`src/rtl/mips_pkg.sv`:
```
// Shared definitions for the 5-stage MIPS pipeline: ALU op classes, widths
// and the control bundle carried between decode and the pipeline registers.
package mips_pkg;

    localparam logic [1:0] ALU_OP_ADD   = 2'b00;
    localparam logic [1:0] ALU_OP_SUB   = 2'b01;
    localparam logic [1:0] ALU_OP_FUNCT = 2'b10;

    localparam int DATA_WIDTH     = 32;
    localparam int REG_ADDR_WIDTH = 5;

    localparam logic [4:0] REG_ZERO = 5'd0;

    typedef struct packed {
        logic       reg_write;
        logic       mem_to_reg;
        logic       mem_read;
        logic       mem_write;
        logic       branch;
        logic       alu_src;
        logic       reg_dst;
        logic [1:0] alu_op;
    } ctrl_t;

    localparam ctrl_t CTRL_BUBBLE = '0;

endpackage

```
`src/rtl/load_use_detect.sv`:
```
// Load-use comparator: flags an ID instruction that reads the destination of
// a load currently in EX. Purely combinational.
module load_use_detect #(
    parameter int ADDR_W = 5
) (
    input  logic              ex_valid,
    input  logic              ex_mem_read,
    input  logic [ADDR_W-1:0] ex_rt,
    input  logic              id_uses_rs,
    input  logic              id_uses_rt,
    input  logic [ADDR_W-1:0] id_rs,
    input  logic [ADDR_W-1:0] id_rt,
    output logic              load_use
);

    logic rs_hit;
    logic rt_hit;
    logic ex_is_load;

    // A load into $zero produces nothing to wait for.
    assign ex_is_load = ex_valid & ex_mem_read & (ex_rt != ADDR_W'(mips_pkg::REG_ZERO));
    assign rs_hit     = id_uses_rs & (id_rs == ex_rt);
    assign rt_hit     = id_uses_rt & (id_rt == ex_rt);
    assign load_use   = ex_is_load & (rs_hit | rt_hit);

endmodule

```
`src/rtl/id_ex_reg.sv`:
```
// ID/EX pipeline register with load-use bubble insertion and saturating
// bubble/flush counters for performance debug.
module id_ex_reg #(
    parameter int DATA_WIDTH     = 32,
    parameter int REG_ADDR_WIDTH = 5,
    parameter int CNT_WIDTH      = 16
) (
    input  logic                      clk,
    input  logic                      reset,
    input  logic                      ID_valid,
    input  logic                      ID_flush,
    input  logic                      ID_reg_write,
    input  logic                      ID_mem_to_reg,
    input  logic                      ID_mem_read,
    input  logic                      ID_mem_write,
    input  logic                      ID_branch,
    input  logic                      ID_alu_src,
    input  logic                      ID_reg_dst,
    input  logic                      ID_uses_rs,
    input  logic                      ID_uses_rt,
    input  logic [1:0]                ID_alu_op,
    input  logic [DATA_WIDTH-1:0]     ID_pc_plus4,
    input  logic [DATA_WIDTH-1:0]     ID_read_data1,
    input  logic [DATA_WIDTH-1:0]     ID_read_data2,
    input  logic [DATA_WIDTH-1:0]     ID_sign_ext_imm,
    input  logic [REG_ADDR_WIDTH-1:0] ID_rs,
    input  logic [REG_ADDR_WIDTH-1:0] ID_rt,
    input  logic [REG_ADDR_WIDTH-1:0] ID_rd,
    output logic                      ID_hazard_stall,
    output logic                      EX_valid,
    output logic                      EX_reg_write,
    output logic                      EX_mem_to_reg,
    output logic                      EX_mem_read,
    output logic                      EX_mem_write,
    output logic                      EX_branch,
    output logic                      EX_alu_src,
    output logic                      EX_reg_dst,
    output logic [1:0]                EX_alu_op,
    output logic [5:0]                EX_funct,
    output logic [DATA_WIDTH-1:0]     EX_pc_plus4,
    output logic [DATA_WIDTH-1:0]     EX_read_data1,
    output logic [DATA_WIDTH-1:0]     EX_read_data2,
    output logic [DATA_WIDTH-1:0]     EX_sign_ext_imm,
    output logic [REG_ADDR_WIDTH-1:0] EX_rs,
    output logic [REG_ADDR_WIDTH-1:0] EX_rt,
    output logic [REG_ADDR_WIDTH-1:0] EX_rd,
    output logic [CNT_WIDTH-1:0]      stall_count,
    output logic [CNT_WIDTH-1:0]      flush_count
);

    mips_pkg::ctrl_t id_ctrl;
    mips_pkg::ctrl_t ctrl_d, ctrl_q;
    logic            valid_d, valid_q;

    logic [DATA_WIDTH-1:0]     pc_d, pc_q;
    logic [DATA_WIDTH-1:0]     rd1_d, rd1_q;
    logic [DATA_WIDTH-1:0]     rd2_d, rd2_q;
    logic [DATA_WIDTH-1:0]     imm_d, imm_q;
    logic [REG_ADDR_WIDTH-1:0] rs_d, rs_q;
    logic [REG_ADDR_WIDTH-1:0] rt_d, rt_q;
    logic [REG_ADDR_WIDTH-1:0] rd_d, rd_q;

    logic [CNT_WIDTH-1:0] stall_cnt_q;
    logic [CNT_WIDTH-1:0] flush_cnt_q;

    logic load_use;
    logic bubble;

    assign id_ctrl = '{
        reg_write:  ID_reg_write,
        mem_to_reg: ID_mem_to_reg,
        mem_read:   ID_mem_read,
        mem_write:  ID_mem_write,
        branch:     ID_branch,
        alu_src:    ID_alu_src,
        reg_dst:    ID_reg_dst,
        alu_op:     ID_alu_op
    };

    load_use_detect #(
        .ADDR_W (REG_ADDR_WIDTH)
    ) u_load_use (
        .ex_valid    (valid_q),
        .ex_mem_read (ctrl_q.mem_read),
        .ex_rt       (rt_q),
        .id_uses_rs  (ID_uses_rs),
        .id_uses_rt  (ID_uses_rt),
        .id_rs       (ID_rs),
        .id_rt       (ID_rt),
        .load_use    (load_use)
    );

    // A flush already kills the ID instruction, so it must not also freeze fetch.
    assign ID_hazard_stall = load_use & ID_valid & ~ID_flush;
    assign bubble          = ID_flush | ID_hazard_stall;

    always_comb begin
        valid_d = 1'b0;
        ctrl_d  = mips_pkg::CTRL_BUBBLE;
        pc_d    = '0;
        rd1_d   = '0;
        rd2_d   = '0;
        imm_d   = '0;
        rs_d    = '0;
        rt_d    = '0;
        rd_d    = '0;
        if (!bubble) begin
            valid_d = ID_valid;
            // Invalid slots keep their fields but must never write state.
            ctrl_d  = ID_valid ? id_ctrl : mips_pkg::CTRL_BUBBLE;
            pc_d    = ID_pc_plus4;
            rd1_d   = ID_read_data1;
            rd2_d   = ID_read_data2;
            imm_d   = ID_sign_ext_imm;
            rs_d    = ID_rs;
            rt_d    = ID_rt;
            rd_d    = ID_rd;
        end
    end

    always_ff @(posedge clk or posedge reset) begin
        if (reset) begin
            valid_q <= 1'b0;
            ctrl_q  <= mips_pkg::CTRL_BUBBLE;
            pc_q    <= '0;
            rd1_q   <= '0;
            rd2_q   <= '0;
            imm_q   <= '0;
            rs_q    <= '0;
            rt_q    <= '0;
            rd_q    <= '0;
        end else begin
            valid_q <= valid_d;
            ctrl_q  <= ctrl_d;
            pc_q    <= pc_d;
            rd1_q   <= rd1_d;
            rd2_q   <= rd2_d;
            imm_q   <= imm_d;
            rs_q    <= rs_d;
            rt_q    <= rt_d;
            rd_q    <= rd_d;
        end
    end

    // ID_hazard_stall is already masked by flush, so the two never count together.
    always_ff @(posedge clk or posedge reset) begin
        if (reset) begin
            stall_cnt_q <= '0;
            flush_cnt_q <= '0;
        end else begin
            if (ID_flush && ID_valid && (flush_cnt_q != '1)) begin
                flush_cnt_q <= flush_cnt_q + CNT_WIDTH'(1);
            end
            if (ID_hazard_stall && (stall_cnt_q != '1)) begin
                stall_cnt_q <= stall_cnt_q + CNT_WIDTH'(1);
            end
        end
    end

    assign EX_valid        = valid_q;
    assign EX_reg_write    = ctrl_q.reg_write;
    assign EX_mem_to_reg   = ctrl_q.mem_to_reg;
    assign EX_mem_read     = ctrl_q.mem_read;
    assign EX_mem_write    = ctrl_q.mem_write;
    assign EX_branch       = ctrl_q.branch;
    assign EX_alu_src      = ctrl_q.alu_src;
    assign EX_reg_dst      = ctrl_q.reg_dst;
    assign EX_alu_op       = ctrl_q.alu_op;
    assign EX_funct        = imm_q[5:0];
    assign EX_pc_plus4     = pc_q;
    assign EX_read_data1   = rd1_q;
    assign EX_read_data2   = rd2_q;
    assign EX_sign_ext_imm = imm_q;
    assign EX_rs           = rs_q;
    assign EX_rt           = rt_q;
    assign EX_rd           = rd_q;
    assign stall_count     = stall_cnt_q;
    assign flush_count     = flush_cnt_q;

endmodule

```
`config.mk`:
```
export PLATFORM = ihp-sg13g2
export DESIGN_NAME = id_ex_reg
export DESIGN_NICKNAME = d
export VERILOG_FILES = /design/src/rtl/mips_pkg.sv /design/src/rtl/load_use_detect.sv /design/src/rtl/id_ex_reg.sv
export SDC_FILE = /design/constraint.sdc
export NUM_CORES = 1
export LEC_CHECK = 0
export ABC_AREA = 1
export BUFFER_PORTS_ARGS = -buffer_cell sg13g2_buf_1
export CORE_MARGIN = 24
export CORE_UTILIZATION = 43
export DETAILED_ROUTE_END_ITERATION = 10
export PLACE_DENSITY = 0.85
export REMOVE_ABC_BUFFERS = 1
export SYNTH_ARGS = -nofsm -noshare
export SYNTH_HDL_FRONTEND = slang
export SYNTH_SLANG_ARGS = --single-unit
```
`constraint.sdc`:
```
create_clock -name clk -period 3.4 [get_ports clk]
set_input_delay 0.17 -clock clk [delete_from_list [all_inputs] [get_ports clk]]
set_output_delay 0.17 -clock clk [all_outputs]
set_load 0.01 [all_outputs]
```
==> impl_metrics.prom, run 1 <==
# TYPE chip_impl_metric gauge
chip_impl_metric{name="cts_resized",unit=""} 0
chip_impl_metric{name="cts_hold_buf",unit=""} 154
chip_impl_metric{name="synth_seq_cells",unit=""} 185
chip_impl_metric{name="static-leakage-power",unit="nW"} 761
chip_impl_metric{name="numCtsBuffers",unit=""} 49
chip_impl_metric{name="initial_core_util",unit="%"} 44.0
chip_impl_metric{name="drt.antenna.violating_nets",unit=""} 0
chip_impl_metric{name="number_of_antenna_violations_at_the_first_check_in_global_routing",unit=""} 0
chip_impl_metric{name="worstPathArrival",unit="ns"} 2.52
chip_impl_metric{name="gr_usage_total",unit="%"} 10.7
chip_impl_metric{name="final_replace_weighted_congestion",unit=""} 0.626
chip_impl_metric{name="core_area",unit="µm²"} 28300
chip_impl_metric{name="post-route-period-util",unit="%"} 66.7
chip_impl_metric{name="layout.nets",unit=""} 1309
chip_impl_metric{name="route.detailed.vias_per_inst",unit=""} 5.34
chip_impl_info{name="ys_top_cells_by_area",value="dfrbpq_1 73%, nor2b_1 11%, nand2_1 3.3%"} 1
chip_impl_metric{name="ir_drop",unit="µV"} 4020
chip_impl_info{name="violations",value="fanout limit"} 1
chip_impl_metric{name="maxCapViolCount",unit=""} 0
chip_impl_metric{name="final_max_slew_viol_count",unit=""} 0
chip_impl_metric{name="worstPathMaxFanout",unit=""} 8
chip_impl_metric{name="setup_viol",unit=""} 0
chip_impl_metric{name="num_tap_cells",unit=""} 0
chip_impl_metric{name="synth_cells",unit=""} 563
chip_impl_metric{name="final_cells",unit=""} 1156
chip_impl_metric{name="floorplan.die.width",unit="µm"} 218
chip_impl_metric{name="antenna_cells",unit=""} 0
chip_impl_metric{name="grt_overflow_total",unit=""} 0
chip_impl_metric{name="detail_route.wl_per_cell",unit="µm"} 33.4
chip_impl_metric{name="worst_max_slew_pin_slew",unit="ns"} 0.304
chip_impl_metric{name="r2r_slack",unit="ns"} 1.13
chip_impl_info{name="rsz0062_at_grt",value="no"} 1
chip_impl_metric{name="detailed_route_wl",unit="µm"} 38600
chip_impl_info{name="cell_type_contributing_the_most_total_cell_area_after_synthesis",value="dfrbpq_1"} 1
chip_impl_metric{name="reg2regPathDepth",unit=""} 12
chip_impl_metric{name="netlist.area_leader.share",unit="%"} 72.9
chip_impl_metric{name="pin_count",unit=""} 350
chip_impl_info{name="critPathKind",value="flip-flop to flip-flop"} 1
chip_impl_metric{name="port_buffers",unit=""} 349
chip_impl_metric{name="max_slew_margin",unit="%"} 87.9
chip_impl_metric{name="dr_total_vias",unit=""} 6168
chip_impl_metric{name="fillerInstances",unit=""} 1138
chip_impl_info{name="hold_path_startpoint",value="ID_flush"} 1
chip_impl_info{name="crit_path_start_kind",value="flip-flop"} 1
chip_impl_metric{name="sequential_cell_area",unit="µm²"} 9060
chip_impl_metric{name="postSynthAreaPerCell",unit="µm²"} 22.1
chip_impl_metric{name="clk_latency",unit="ns"} 0.37
chip_impl_metric{name="yosys.cell_types.count",unit=""} 22
chip_impl_info{name="timing.rr.start",value="stall_count[0]"} 1
chip_impl_metric{name="synth_warnings",unit=""} 1
chip_impl_metric{name="detailedPlacementHpwl",unit="µm"} 25800
chip_impl_metric{name="placementRows",unit=""} 44
chip_impl_info{name="hold_path_class",value="primary input to flip-flop"} 1
chip_impl_metric{name="cts_buffer_depth",unit=""} 3
chip_impl_metric{name="final.setup_skew",unit="ns"} 0.0161
chip_impl_info{name="ctsRootBufferMaster",value="buf_8"} 1
chip_impl_metric{name="worstPathRequired",unit="ns"} 3.66
chip_impl_metric{name="finalHoldViolations",unit=""} 0
chip_impl_metric{name="die_y",unit="µm"} 218
chip_impl_metric{name="grt_pass1_vias",unit=""} 6429
chip_impl_metric{name="drc_errors",unit=""} 0
chip_impl_metric{name="clkSlewWorstSetupHoldPaths",unit="ns"} 0.03
chip_impl_metric{name="fin_crit",unit="ns"} 2.27
chip_impl_metric{name="syn_area",unit="µm²"} 12400
chip_impl_metric{name="pins_over_their_fanout_limit",unit=""} 1
chip_impl_info{name="cts_tree",value="built"} 1
chip_impl_info{name="worst_hold_path.endpoint",value="EX_valid"} 1
chip_impl_metric{name="power.total",unit="mW"} 5.62
chip_impl_metric{name="finish.utilization",unit="%"} 68.0
chip_impl_metric{name="worstHoldPathCells",unit=""} 4
chip_impl_info{name="status",value="finished, violations left"} 1
chip_impl_metric{name="fmax",unit="MHz"} 441
chip_impl_metric{name="dieArea",unit="µm²"} 47500
chip_impl_metric{name="wire_length_of_the_first_global_routing_pass",unit="µm"} 55500
chip_impl_info{name="worstSetupEndpointType",value="flip-flop"} 1
chip_impl_metric{name="ys_seq_area_share",unit="%"} 72.9
chip_impl_metric{name="flow.area_growth_from_synthesis",unit="%"} 54.7
chip_impl_metric{name="cts.htree.levels",unit=""} 5
chip_impl_metric{name="clock_sink_count",unit=""} 185
chip_impl_metric{name="post-cts-setup-buffers",unit=""} 0
chip_impl_metric{name="iteration_0_drc_markers",unit=""} 340
chip_impl_metric{name="area_of_the_multi_input_gates",unit="µm²"} 2960
chip_impl_metric{name="router_iterations_before_antenna_repair",unit=""} 5
chip_impl_metric{name="layout-drive-gt1-share",unit="%"} 5.10
chip_impl_metric{name="dpl.cell_count",unit=""} 946
chip_impl_info{name="r2r_end",value="stall_count[12]"} 1
chip_impl_metric{name="largest_net_degree_at_the_start_of_global_routing",unit=""} 17
chip_impl_metric{name="pwr_density",unit="nW/µm²"} 292
[cells by family after synthesis]
family / synth area share, %
AOI/OAI and AO/OA: 2.00
and+or+nand+nor: 19.0
xor gates and xnor gates: 2.80
buffers and inverters: 3.26
DFF: 72.9
[per-layer routing]
layer | track usage, % | wire (µm) | up-vias
Metal2 | 28.1 | 21500 | 2914
Metal3 | 15.5 | 15800 | 166
Metal5 | 0 | 0 | -
Metal1 | - | - | 3088
Metal4 | 0.544 | 1340 | 0
[cell usage after synthesis]
master / n
nand3_1: 23
nor3_1: 4
buf_2: 2
dfrbpq_1: 185
buf_1: 22
xnor2_1: 13
a221oi_1: 3
nor2b_1: 152
inv_1: 32
nand2b_1: 1
and2_1: 2
buf_4: 2
buf_8: 1
xor2_1: 11
nand2_1: 56
nand2_2: 4
a21oi_1: 4
o21ai_1: 17
nor3_2: 5
nor2_1: 20
a21oi_2: 1
nand4_1: 3
[worst max-delay path by stage]
stage                            to      startpoint  slack, ns  cells after the start
floorplan              EX_alu_op[0]           reset      -0.12                      1
global placement    stall_count[13]  stall_count[0]       1.32                     12
detailed placement  stall_count[12]  stall_count[0]       1.16                     12
CTS                 stall_count[12]  stall_count[0]       1.14                     12
global route        stall_count[13]  stall_count[0]       0.89                     12
finish              stall_count[12]  stall_count[0]       1.13                     12
[layout make-up]
cell class	instances	area share, %
Multi-Input combinational cell	319	15.4
Clock buffer	49	7.82
Clock inverter	7	0.198
Sequential cell	185	47.1
Inverter	32	0.906
Timing Repair Buffer	564	28.6
[metrics by stage]
step	hold slack (ns)	worst slack, ns	TNS (ns)	cell area (µm²)
6_report	0.0539	1.13	0	19200
5_1_grt	0.0484	0.892	0	19200
4_1_cts	0.0425	1.14	0	19200
3_5_place_dp	0.285	1.16	0	15200
3_3_place_gp	0.283	1.32	0	15200
2_1_floorplan	0.260	-0.118	-21.85	12200
[placed cells by master, fill, tap and decap left out]
cell type | synthesis | layout
buf_16 | 0 | 16
inv_1 | 32 | 39
xor2_1 | 11 | 11
a21oi_1 | 4 | 4
a21oi_2 | 1 | 1
a221oi_1 | 3 | 3
nor2b_1 | 152 | 152
nand2_2 | 4 | 4
buf_8 | 1 | 33
nor3_2 | 5 | 5
nand2_1 | 56 | 56
dlygate4sd3_1 | 0 | 154
nor3_1 | 4 | 4
dfrbpq_1 | 185 | 185
buf_1 | 22 | 410
nor2_1 | 20 | 20
and2_1 | 2 | 2
nand4_1 | 3 | 3
nand3_1 | 23 | 23
o21ai_1 | 17 | 17
xnor2_1 | 13 | 13
nand2b_1 | 1 | 1
[power breakdown]
| part | internal [mW] | total (mW) | switching (mW) |
|---|---|---|---|
| Combinational | 0.227 | 0.420 | 0.193 |
| Sequential | 3.06 | 3.10 | 0.0402 |
| Clock | 1.40 | 2.09 | 0.692 |
[worst max-delay path, stage by stage, from the launching register on]
cell and delay (ns):
dfrbpq_1 0.23, nand2_2 0.10, nor3_2 0.13, nand4_1 0.23, nor3_2 0.18, nand3_1 0.23, nor3_2 0.18, nand3_1 0.31
nand2_2 0.12, buf_1 0.17, buf_1 0.15, nand2_1 0.07, nand2_1 0.03
No activity file was read; power rests on OpenSTA's default activity.
==> run 2, diff against run 1 <==
ABC_AREA = 0   (was 1)
CORE_UTILIZATION = 47   (was 43)
PLACE_DENSITY = 0.89   (was 0.85)
clock period = 2.3 ns   (was 3.4 ns; I/O delays follow)
==> run 2 against run 1 <==
The run still ends with fanout limit unresolved; worst setup slack got worse by 0.50 ns; design area down 2.2%; non-clock buffer count shrank 3; clock-buffer cell count stayed put; synthesized area decreased by 2.5%; global-route usage grew 1.3 points; first-iteration DRC count is 59% higher; maximum frequency increased by 36%; die area is 8.4% lower; critical path depth fell by 3; largest cell class unchanged.
==> impl_metrics.prom, run 2 <==
# TYPE chip_impl_metric gauge
chip_impl_info{name="synth_top_cells_by_count",value="185 x dfrbpq_1, 159 x and2_1, 23 x xnor2_1"} 1
chip_impl_metric{name="worstPathRequired",unit="ns"} 2.54
chip_impl_metric{name="initial_core_util",unit="%"} 48.8
chip_impl_metric{name="cts_hold_buf",unit=""} 153
chip_impl_metric{name="router_iterations_before_antenna_repair",unit=""} 5
chip_impl_metric{name="clkSlewWorstSetupHoldPaths",unit="ns"} 0.03
chip_impl_metric{name="placementRows",unit=""} 41
chip_impl_info{name="most_common_library_cell_in_the_layout_ignoring_fill_and_taps",value="buf_1"} 1
chip_impl_metric{name="fmax",unit="MHz"} 600
chip_impl_metric{name="final_replace_weighted_congestion",unit=""} 0.620
chip_impl_metric{name="synth_warnings",unit=""} 1
chip_impl_metric{name="area_of_the_multi_input_gates",unit="µm²"} 2690
chip_impl_metric{name="pwr_density",unit="nW/µm²"} 443
chip_impl_metric{name="iteration_0_drc_markers",unit=""} 542
chip_impl_metric{name="antenna_cells",unit=""} 0
chip_impl_info{name="worstSetupEndpointType",value="flip-flop"} 1
chip_impl_metric{name="post_place_setup_slack",unit="ns"} 0.660
chip_impl_metric{name="flow.area_growth_from_synthesis",unit="%"} 55.2
chip_impl_metric{name="port_buffers",unit=""} 349
chip_impl_metric{name="max_slew_margin",unit="%"} 87.4
chip_impl_metric{name="worstPathMaxFanout",unit=""} 8
chip_impl_info{name="critPathKind",value="flip-flop to flip-flop"} 1
chip_impl_metric{name="die_y",unit="µm"} 209
chip_impl_metric{name="gr_usage_total",unit="%"} 12.0
chip_impl_metric{name="final.setup_skew",unit="ns"} 0.0132
chip_impl_metric{name="synth_seq_cells",unit=""} 185
chip_impl_info{name="commonest_non_fill_non_tap_cells_in_the_layout",value="403 x buf_1, 185 x dfrbpq_1, 159 x and2_1, 153 x dlygate4sd3_1, 34 x buf_8"} 1
chip_impl_metric{name="post-cts-setup-buffers",unit=""} 0
chip_impl_info{name="cts_tree",value="built"} 1
chip_impl_metric{name="layout-drive-gt1-share",unit="%"} 5.60
chip_impl_metric{name="clk_latency",unit="ns"} 0.38
chip_impl_info{name="ctsRootBufferMaster",value="buf_8"} 1
chip_impl_metric{name="detail_route.wl_per_cell",unit="µm"} 37.0
chip_impl_metric{name="netlist.area_leader.share",unit="%"} 74.8
chip_impl_metric{name="yosys.cell_types.count",unit=""} 32
chip_impl_metric{name="dieArea",unit="µm²"} 43500
chip_impl_metric{name="num_tap_cells",unit=""} 0
chip_impl_metric{name="worstHoldPathCells",unit=""} 3
chip_impl_info{name="timing.rr.start",value="EX_rt[4]"} 1
chip_impl_metric{name="fin_crit",unit="ns"} 1.67
chip_impl_metric{name="detailed_route_wl",unit="µm"} 39600
chip_impl_info{name="status",value="finished, violations left"} 1
chip_impl_info{name="hold_path_class",value="primary input to flip-flop"} 1
chip_impl_metric{name="reg2regPathDepth",unit=""} 9
chip_impl_metric{name="fillerInstances",unit=""} 869
chip_impl_metric{name="numCtsBuffers",unit=""} 49
chip_impl_metric{name="largest_net_degree_at_the_start_of_global_routing",unit=""} 17
chip_impl_metric{name="post-route-period-util",unit="%"} 72.5
chip_impl_metric{name="dr_total_vias",unit=""} 6055
chip_impl_metric{name="final_max_slew_viol_count",unit=""} 0
chip_impl_info{name="hold_path_startpoint",value="ID_flush"} 1
chip_impl_metric{name="grt_overflow_total",unit=""} 0
chip_impl_info{name="yosys.cell_count.top_type",value="dfrbpq_1"} 1
chip_impl_metric{name="sequential_cell_area",unit="µm²"} 9060
chip_impl_metric{name="core_area",unit="µm²"} 24800
chip_impl_metric{name="fin_tns_setup",unit="ns"} 0
chip_impl_metric{name="wire_length_of_the_first_global_routing_pass",unit="µm"} 54900
chip_impl_metric{name="floorplan.die.width",unit="µm"} 209
chip_impl_info{name="cell_type_contributing_the_most_total_cell_area_after_synthesis",value="dfrbpq_1"} 1
chip_impl_info{name="synth_flop_cell",value="dfrbpq_1"} 1
chip_impl_metric{name="route.detailed.vias_per_inst",unit=""} 5.65
chip_impl_metric{name="clock_sink_count",unit=""} 185
chip_impl_metric{name="grt_pass1_vias",unit=""} 6068
chip_impl_metric{name="finalHoldViolations",unit=""} 0
chip_impl_info{name="ys_top_cells_by_area",value="dfrbpq_1 75%, and2_1 12%, xnor2_1 2.8%"} 1
chip_impl_metric{name="worst_max_slew_pin_slew",unit="ns"} 0.317
chip_impl_metric{name="cts.htree.levels",unit=""} 5
chip_impl_metric{name="drc_errors",unit=""} 0
chip_impl_metric{name="drt.antenna.violating_nets",unit=""} 0
chip_impl_metric{name="pins_over_their_fanout_limit",unit=""} 1
chip_impl_metric{name="cts_resized",unit=""} 0
chip_impl_metric{name="pin_count",unit=""} 350
chip_impl_metric{name="power.total",unit="mW"} 8.33
chip_impl_metric{name="maxCapViolCount",unit=""} 0
chip_impl_metric{name="cts_buffer_depth",unit=""} 3
chip_impl_info{name="crit_path_start_kind",value="flip-flop"} 1
chip_impl_metric{name="syn_area",unit="µm²"} 12100
chip_impl_metric{name="layout.nets",unit=""} 1224
chip_impl_info{name="rsz0062_at_grt",value="no"} 1
chip_impl_info{name="cp-startpoint",value="EX_rt[4]"} 1
chip_impl_metric{name="synth_cells",unit=""} 478
chip_impl_metric{name="postSynthAreaPerCell",unit="µm²"} 25.4
chip_impl_metric{name="static-leakage-power",unit="nW"} 578
chip_impl_metric{name="setup_viol",unit=""} 0
chip_impl_metric{name="ir_drop",unit="µV"} 5780
chip_impl_metric{name="ys_seq_area_share",unit="%"} 74.8
chip_impl_metric{name="detailedPlacementHpwl",unit="µm"} 26000
chip_impl_metric{name="whs",unit="ns"} 0.0314
chip_impl_metric{name="worstPathArrival",unit="ns"} 1.91
chip_impl_metric{name="final_ws_setup",unit="ns"} 0.633
chip_impl_info{name="violations",value="fanout limit"} 1
chip_impl_metric{name="number_of_antenna_violations_at_the_first_check_in_global_routing",unit=""} 0
[run 2: changes by cell type in the layout (fill, tap and decap cells not counted), moves of 8 or more]
cell | before | now
nand4_1 | 3 | 11
xnor2_1 | 13 | 23
nor2b_1 | 152 | 2
nor2_1 | 20 | 3
and2_1 | 2 | 159
nand3_1 | 23 | 10
inv_1 | 39 | 11
nand2_1 | 56 | 11
o21ai_1 | 17 | 2
[run 2: cell type report]
cell class                 instances  area share (%)
sequential                       185            48.2
timing repair buffer             561            29.2
multi-input combinational        265            14.3
clock buffer                      49            8.00
clock inverter                     7           0.203
inverter                           4           0.116
[run 2: path summary, 6_finish.rpt]
check                                         end  slack, ns
worst max-delay path            EX_read_data1[22]       0.63
min in group asynchronous         flush_count[10]       0.20
worst min-delay path                     EX_valid       0.03
worst min register to register     stall_count[7]       0.29
max in group asynchronous          stall_count[3]       1.48
worst max register to register  EX_read_data1[22]       0.63
[run 2: critical path, stage by stage, from the launching register on]
cell and delay, ns:
dfrbpq_1 0.23, xor2_1 0.16, nor4_2 0.07, a22oi_1 0.16
nor2_2 0.09, a21oi_1 0.20, buf_8 0.15, buf_1 0.16
buf_1 0.19, and2_1 0.14
[run 2: cells by family after synthesis]
kind of cell / count (synthesis) / share of synthesized area [%]
xor+xnor: 35 / 4.19
mux: 2 / 0.299
simple gates: 217 / 16.8
flops: 185 / 74.8
compound gates: 11 / 0.868
buf+inv: 28 / 3.01
[run 2: through the flow]
stage / utilization [%] / area, µm² / std cells
after global placement: 59.4 / 14800 / 862
after global routing: 75.7 / 18800 / 1071
after CTS: 75.7 / 18800 / 1071
after floorplan: - / 11800 / 454
final: 75.7 / 18800 / 1071
after detailed placement: 59.4 / 14800 / 862
[run 2: metal layers]
| metal | wire length [µm] | GRT usage (%) |
|---|---|---|
| Metal5 | 9 | 0 |
| Metal2 | 22100 | 32.5 |
| Metal4 | 2280 | 1.06 |
| Metal3 | 15300 | 16.2 |
[run 2: report_power, final]
part / internal (mW) / switching (mW)
Clock: 2.07 / 1.02
Combinational: 0.326 / 0.287
Sequential: 4.55 / 0.0704
==> run 3, diff against run 2 <==
clock period = 1.55 ns   (was 2.3 ns; I/O delays follow)
==> run 3 against run 2 <==
The run still ends with fanout limit unresolved; core utilization up 1.4 points; critical endpoint is now EX_rs[4]; via count grew 1.3%; critical path type unchanged; clock power rose by 50%.
==> impl_metrics.prom, run 3 (synthesis gave the netlist of run 2 again) <==
# TYPE chip_impl_metric gauge
chip_impl_metric{name="gr_usage_total",unit="%"} 12.1
chip_impl_metric{name="post_place_setup_slack",unit="ns"} 0.0299
chip_impl_metric{name="pwr_density",unit="nW/µm²"} 652
chip_impl_metric{name="numCtsBuffers",unit=""} 49
chip_impl_metric{name="flow.area_growth_from_synthesis",unit="%"} 58.0
chip_impl_metric{name="worstPathArrival",unit="ns"} 1.68
chip_impl_metric{name="cts.htree.levels",unit=""} 5
chip_impl_info{name="violations",value="fanout limit"} 1
chip_impl_info{name="ctsRootBufferMaster",value="buf_8"} 1
chip_impl_metric{name="detailedPlacementHpwl",unit="µm"} 26000
chip_impl_metric{name="clock_sink_count",unit=""} 185
chip_impl_info{name="status",value="finished, violations left"} 1
chip_impl_metric{name="whs",unit="ns"} 0.0711
chip_impl_metric{name="number_of_antenna_violations_at_the_first_check_in_global_routing",unit=""} 0
chip_impl_metric{name="die_y",unit="µm"} 209
chip_impl_metric{name="fin_crit",unit="ns"} 1.43
chip_impl_metric{name="worstHoldPathCells",unit=""} 4
chip_impl_metric{name="max_slew_margin",unit="%"} 87.2
chip_impl_metric{name="fmax",unit="MHz"} 699
chip_impl_metric{name="fin_tns_setup",unit="ns"} 0
chip_impl_metric{name="final_ws_setup",unit="ns"} 0.120
chip_impl_metric{name="ir_drop",unit="µV"} 6780
chip_impl_info{name="commonest_non_fill_non_tap_cells_in_the_layout",value="390 x buf_1, 184 x dfrbpq_1, 159 x and2_1, 158 x dlygate4sd3_1, 45 x buf_8"} 1
chip_impl_metric{name="wire_length_of_the_first_global_routing_pass",unit="µm"} 56000
chip_impl_info{name="worstSetupEndpointType",value="flip-flop"} 1
chip_impl_metric{name="final_replace_weighted_congestion",unit=""} 0.620
chip_impl_metric{name="largest_net_degree_at_the_start_of_global_routing",unit=""} 17
chip_impl_info{name="cts_tree",value="built"} 1
chip_impl_metric{name="drc_errors",unit=""} 0
chip_impl_info{name="hold_path_class",value="primary input to flip-flop"} 1
chip_impl_metric{name="finalHoldViolations",unit=""} 0
chip_impl_metric{name="detail_route.wl_per_cell",unit="µm"} 38.0
chip_impl_metric{name="cts_buffer_depth",unit=""} 3
chip_impl_metric{name="pin_count",unit=""} 350
chip_impl_metric{name="clkSlewWorstSetupHoldPaths",unit="ns"} 0.03
chip_impl_metric{name="worstPathRequired",unit="ns"} 1.80
chip_impl_metric{name="dpl.cell_count",unit=""} 867
chip_impl_metric{name="layout-drive-gt1-share",unit="%"} 7.66
chip_impl_metric{name="grt_overflow_total",unit=""} 0
chip_impl_info{name="crit_path_start_kind",value="flip-flop"} 1
chip_impl_metric{name="detailed_route_wl",unit="µm"} 41100
chip_impl_metric{name="port_buffers",unit=""} 349
chip_impl_metric{name="post-route-period-util",unit="%"} 92.3
chip_impl_metric{name="grt_pass1_vias",unit=""} 6228
chip_impl_metric{name="drt.antenna.violating_nets",unit=""} 0
chip_impl_info{name="most_common_library_cell_in_the_layout_ignoring_fill_and_taps",value="buf_1"} 1
chip_impl_metric{name="maxCapViolCount",unit=""} 0
chip_impl_metric{name="layout.nets",unit=""} 1236
chip_impl_metric{name="floorplan.die.width",unit="µm"} 209
chip_impl_metric{name="worst_max_slew_pin_slew",unit="ns"} 0.321
chip_impl_metric{name="dr_total_vias",unit=""} 6131
chip_impl_metric{name="router_iterations_before_antenna_repair",unit=""} 4
chip_impl_metric{name="core_area",unit="µm²"} 24800
chip_impl_metric{name="num_tap_cells",unit=""} 0
chip_impl_metric{name="finish.utilization",unit="%"} 77.1
chip_impl_info{name="critPathKind",value="flip-flop to flip-flop"} 1
chip_impl_metric{name="worstPathMaxFanout",unit=""} 4
chip_impl_metric{name="dieArea",unit="µm²"} 43500
chip_impl_metric{name="route.detailed.vias_per_inst",unit=""} 5.66
chip_impl_metric{name="iteration_0_drc_markers",unit=""} 432
chip_impl_metric{name="final_cells",unit=""} 1083
chip_impl_metric{name="static-leakage-power",unit="nW"} 569
chip_impl_info{name="rsz0062_at_grt",value="no"} 1
chip_impl_metric{name="setup_viol",unit=""} 0
chip_impl_metric{name="placementRows",unit=""} 41
chip_impl_metric{name="final.setup_skew",unit="ns"} 0.00734
chip_impl_metric{name="reg2regPathDepth",unit=""} 7
chip_impl_metric{name="initial_core_util",unit="%"} 48.8
chip_impl_metric{name="pins_over_their_fanout_limit",unit=""} 1
chip_impl_metric{name="antenna_cells",unit=""} 0
chip_impl_metric{name="clk_latency",unit="ns"} 0.37
chip_impl_metric{name="final_max_slew_viol_count",unit=""} 0
## run 3: changes by cell type in the layout (fill, tap and decap cells not counted), sizes merged
cell,previous run,this run
dlygate4sd3,153,158
buf,457,464
## run 3: stage by stage
stage,power (mW),instance area [µm²]
finish,12.5,19100
global route,12.8,19100
CTS,12.3,19100
detailed placement,7.57,15000
global placement,7.54,15000
floorplan,7.24,11800
## run 3: timing repair
item,CTS,global route
hold buffers,158,0
endpoints found under the setup margin,3,76
pin swaps,0,3
hold endpoints to repair,153,0
gates resized for setup,1,5
setup buffers,0,2
## run 3: metal layers
metal / up-vias / wire [µm] / global-route usage, %
Metal1: 2886 / - / -
Metal2: 3020 / 23300 / 33.3
Metal3: 225 / 16000 / 16.3
Metal4: 0 / 1860 / 0.922
Metal5: - / 0 / 0
## run 3: layout make-up
cell class	count	area, µm²
inverter	4	21.8
clock buffer	49	1500
multi-input combinational	265	2700
clock inverter	7	38.1
timing repair buffer	573	5820
fill	824	5700
sequential	185	9060
## run 3: worst max-delay path: stages (launching register included)
cell,delay (ns)
dfrbpq_1,0.21
xor2_1,0.13
nor4_2,0.15
a22oi_1,0.14
nor2_2,0.10
a21oi_2,0.11
and2_1,0.10
dlygate4sd3_1,0.37
## run 3: report_power, final
group          switching (mW)  total, mW  internal [mW]
sequential              0.107       6.86           6.75
combinational           0.451      0.969          0.518
clock                    1.57       4.65           3.08
total                    2.13       12.5           10.3
## run 3: final timing paths
check,start,end,slack [ns]
max,EX_rt[1],EX_rs[4],0.12
min,ID_flush,flush_count[0],0.07
max reg2reg,EX_rt[1],EX_rs[4],0.12
min reg2reg,flush_count[12],flush_count[12],0.29
max in group asynchronous,reset,EX_read_data1[24],0.81
min in group asynchronous,reset,EX_read_data1[15],0.20
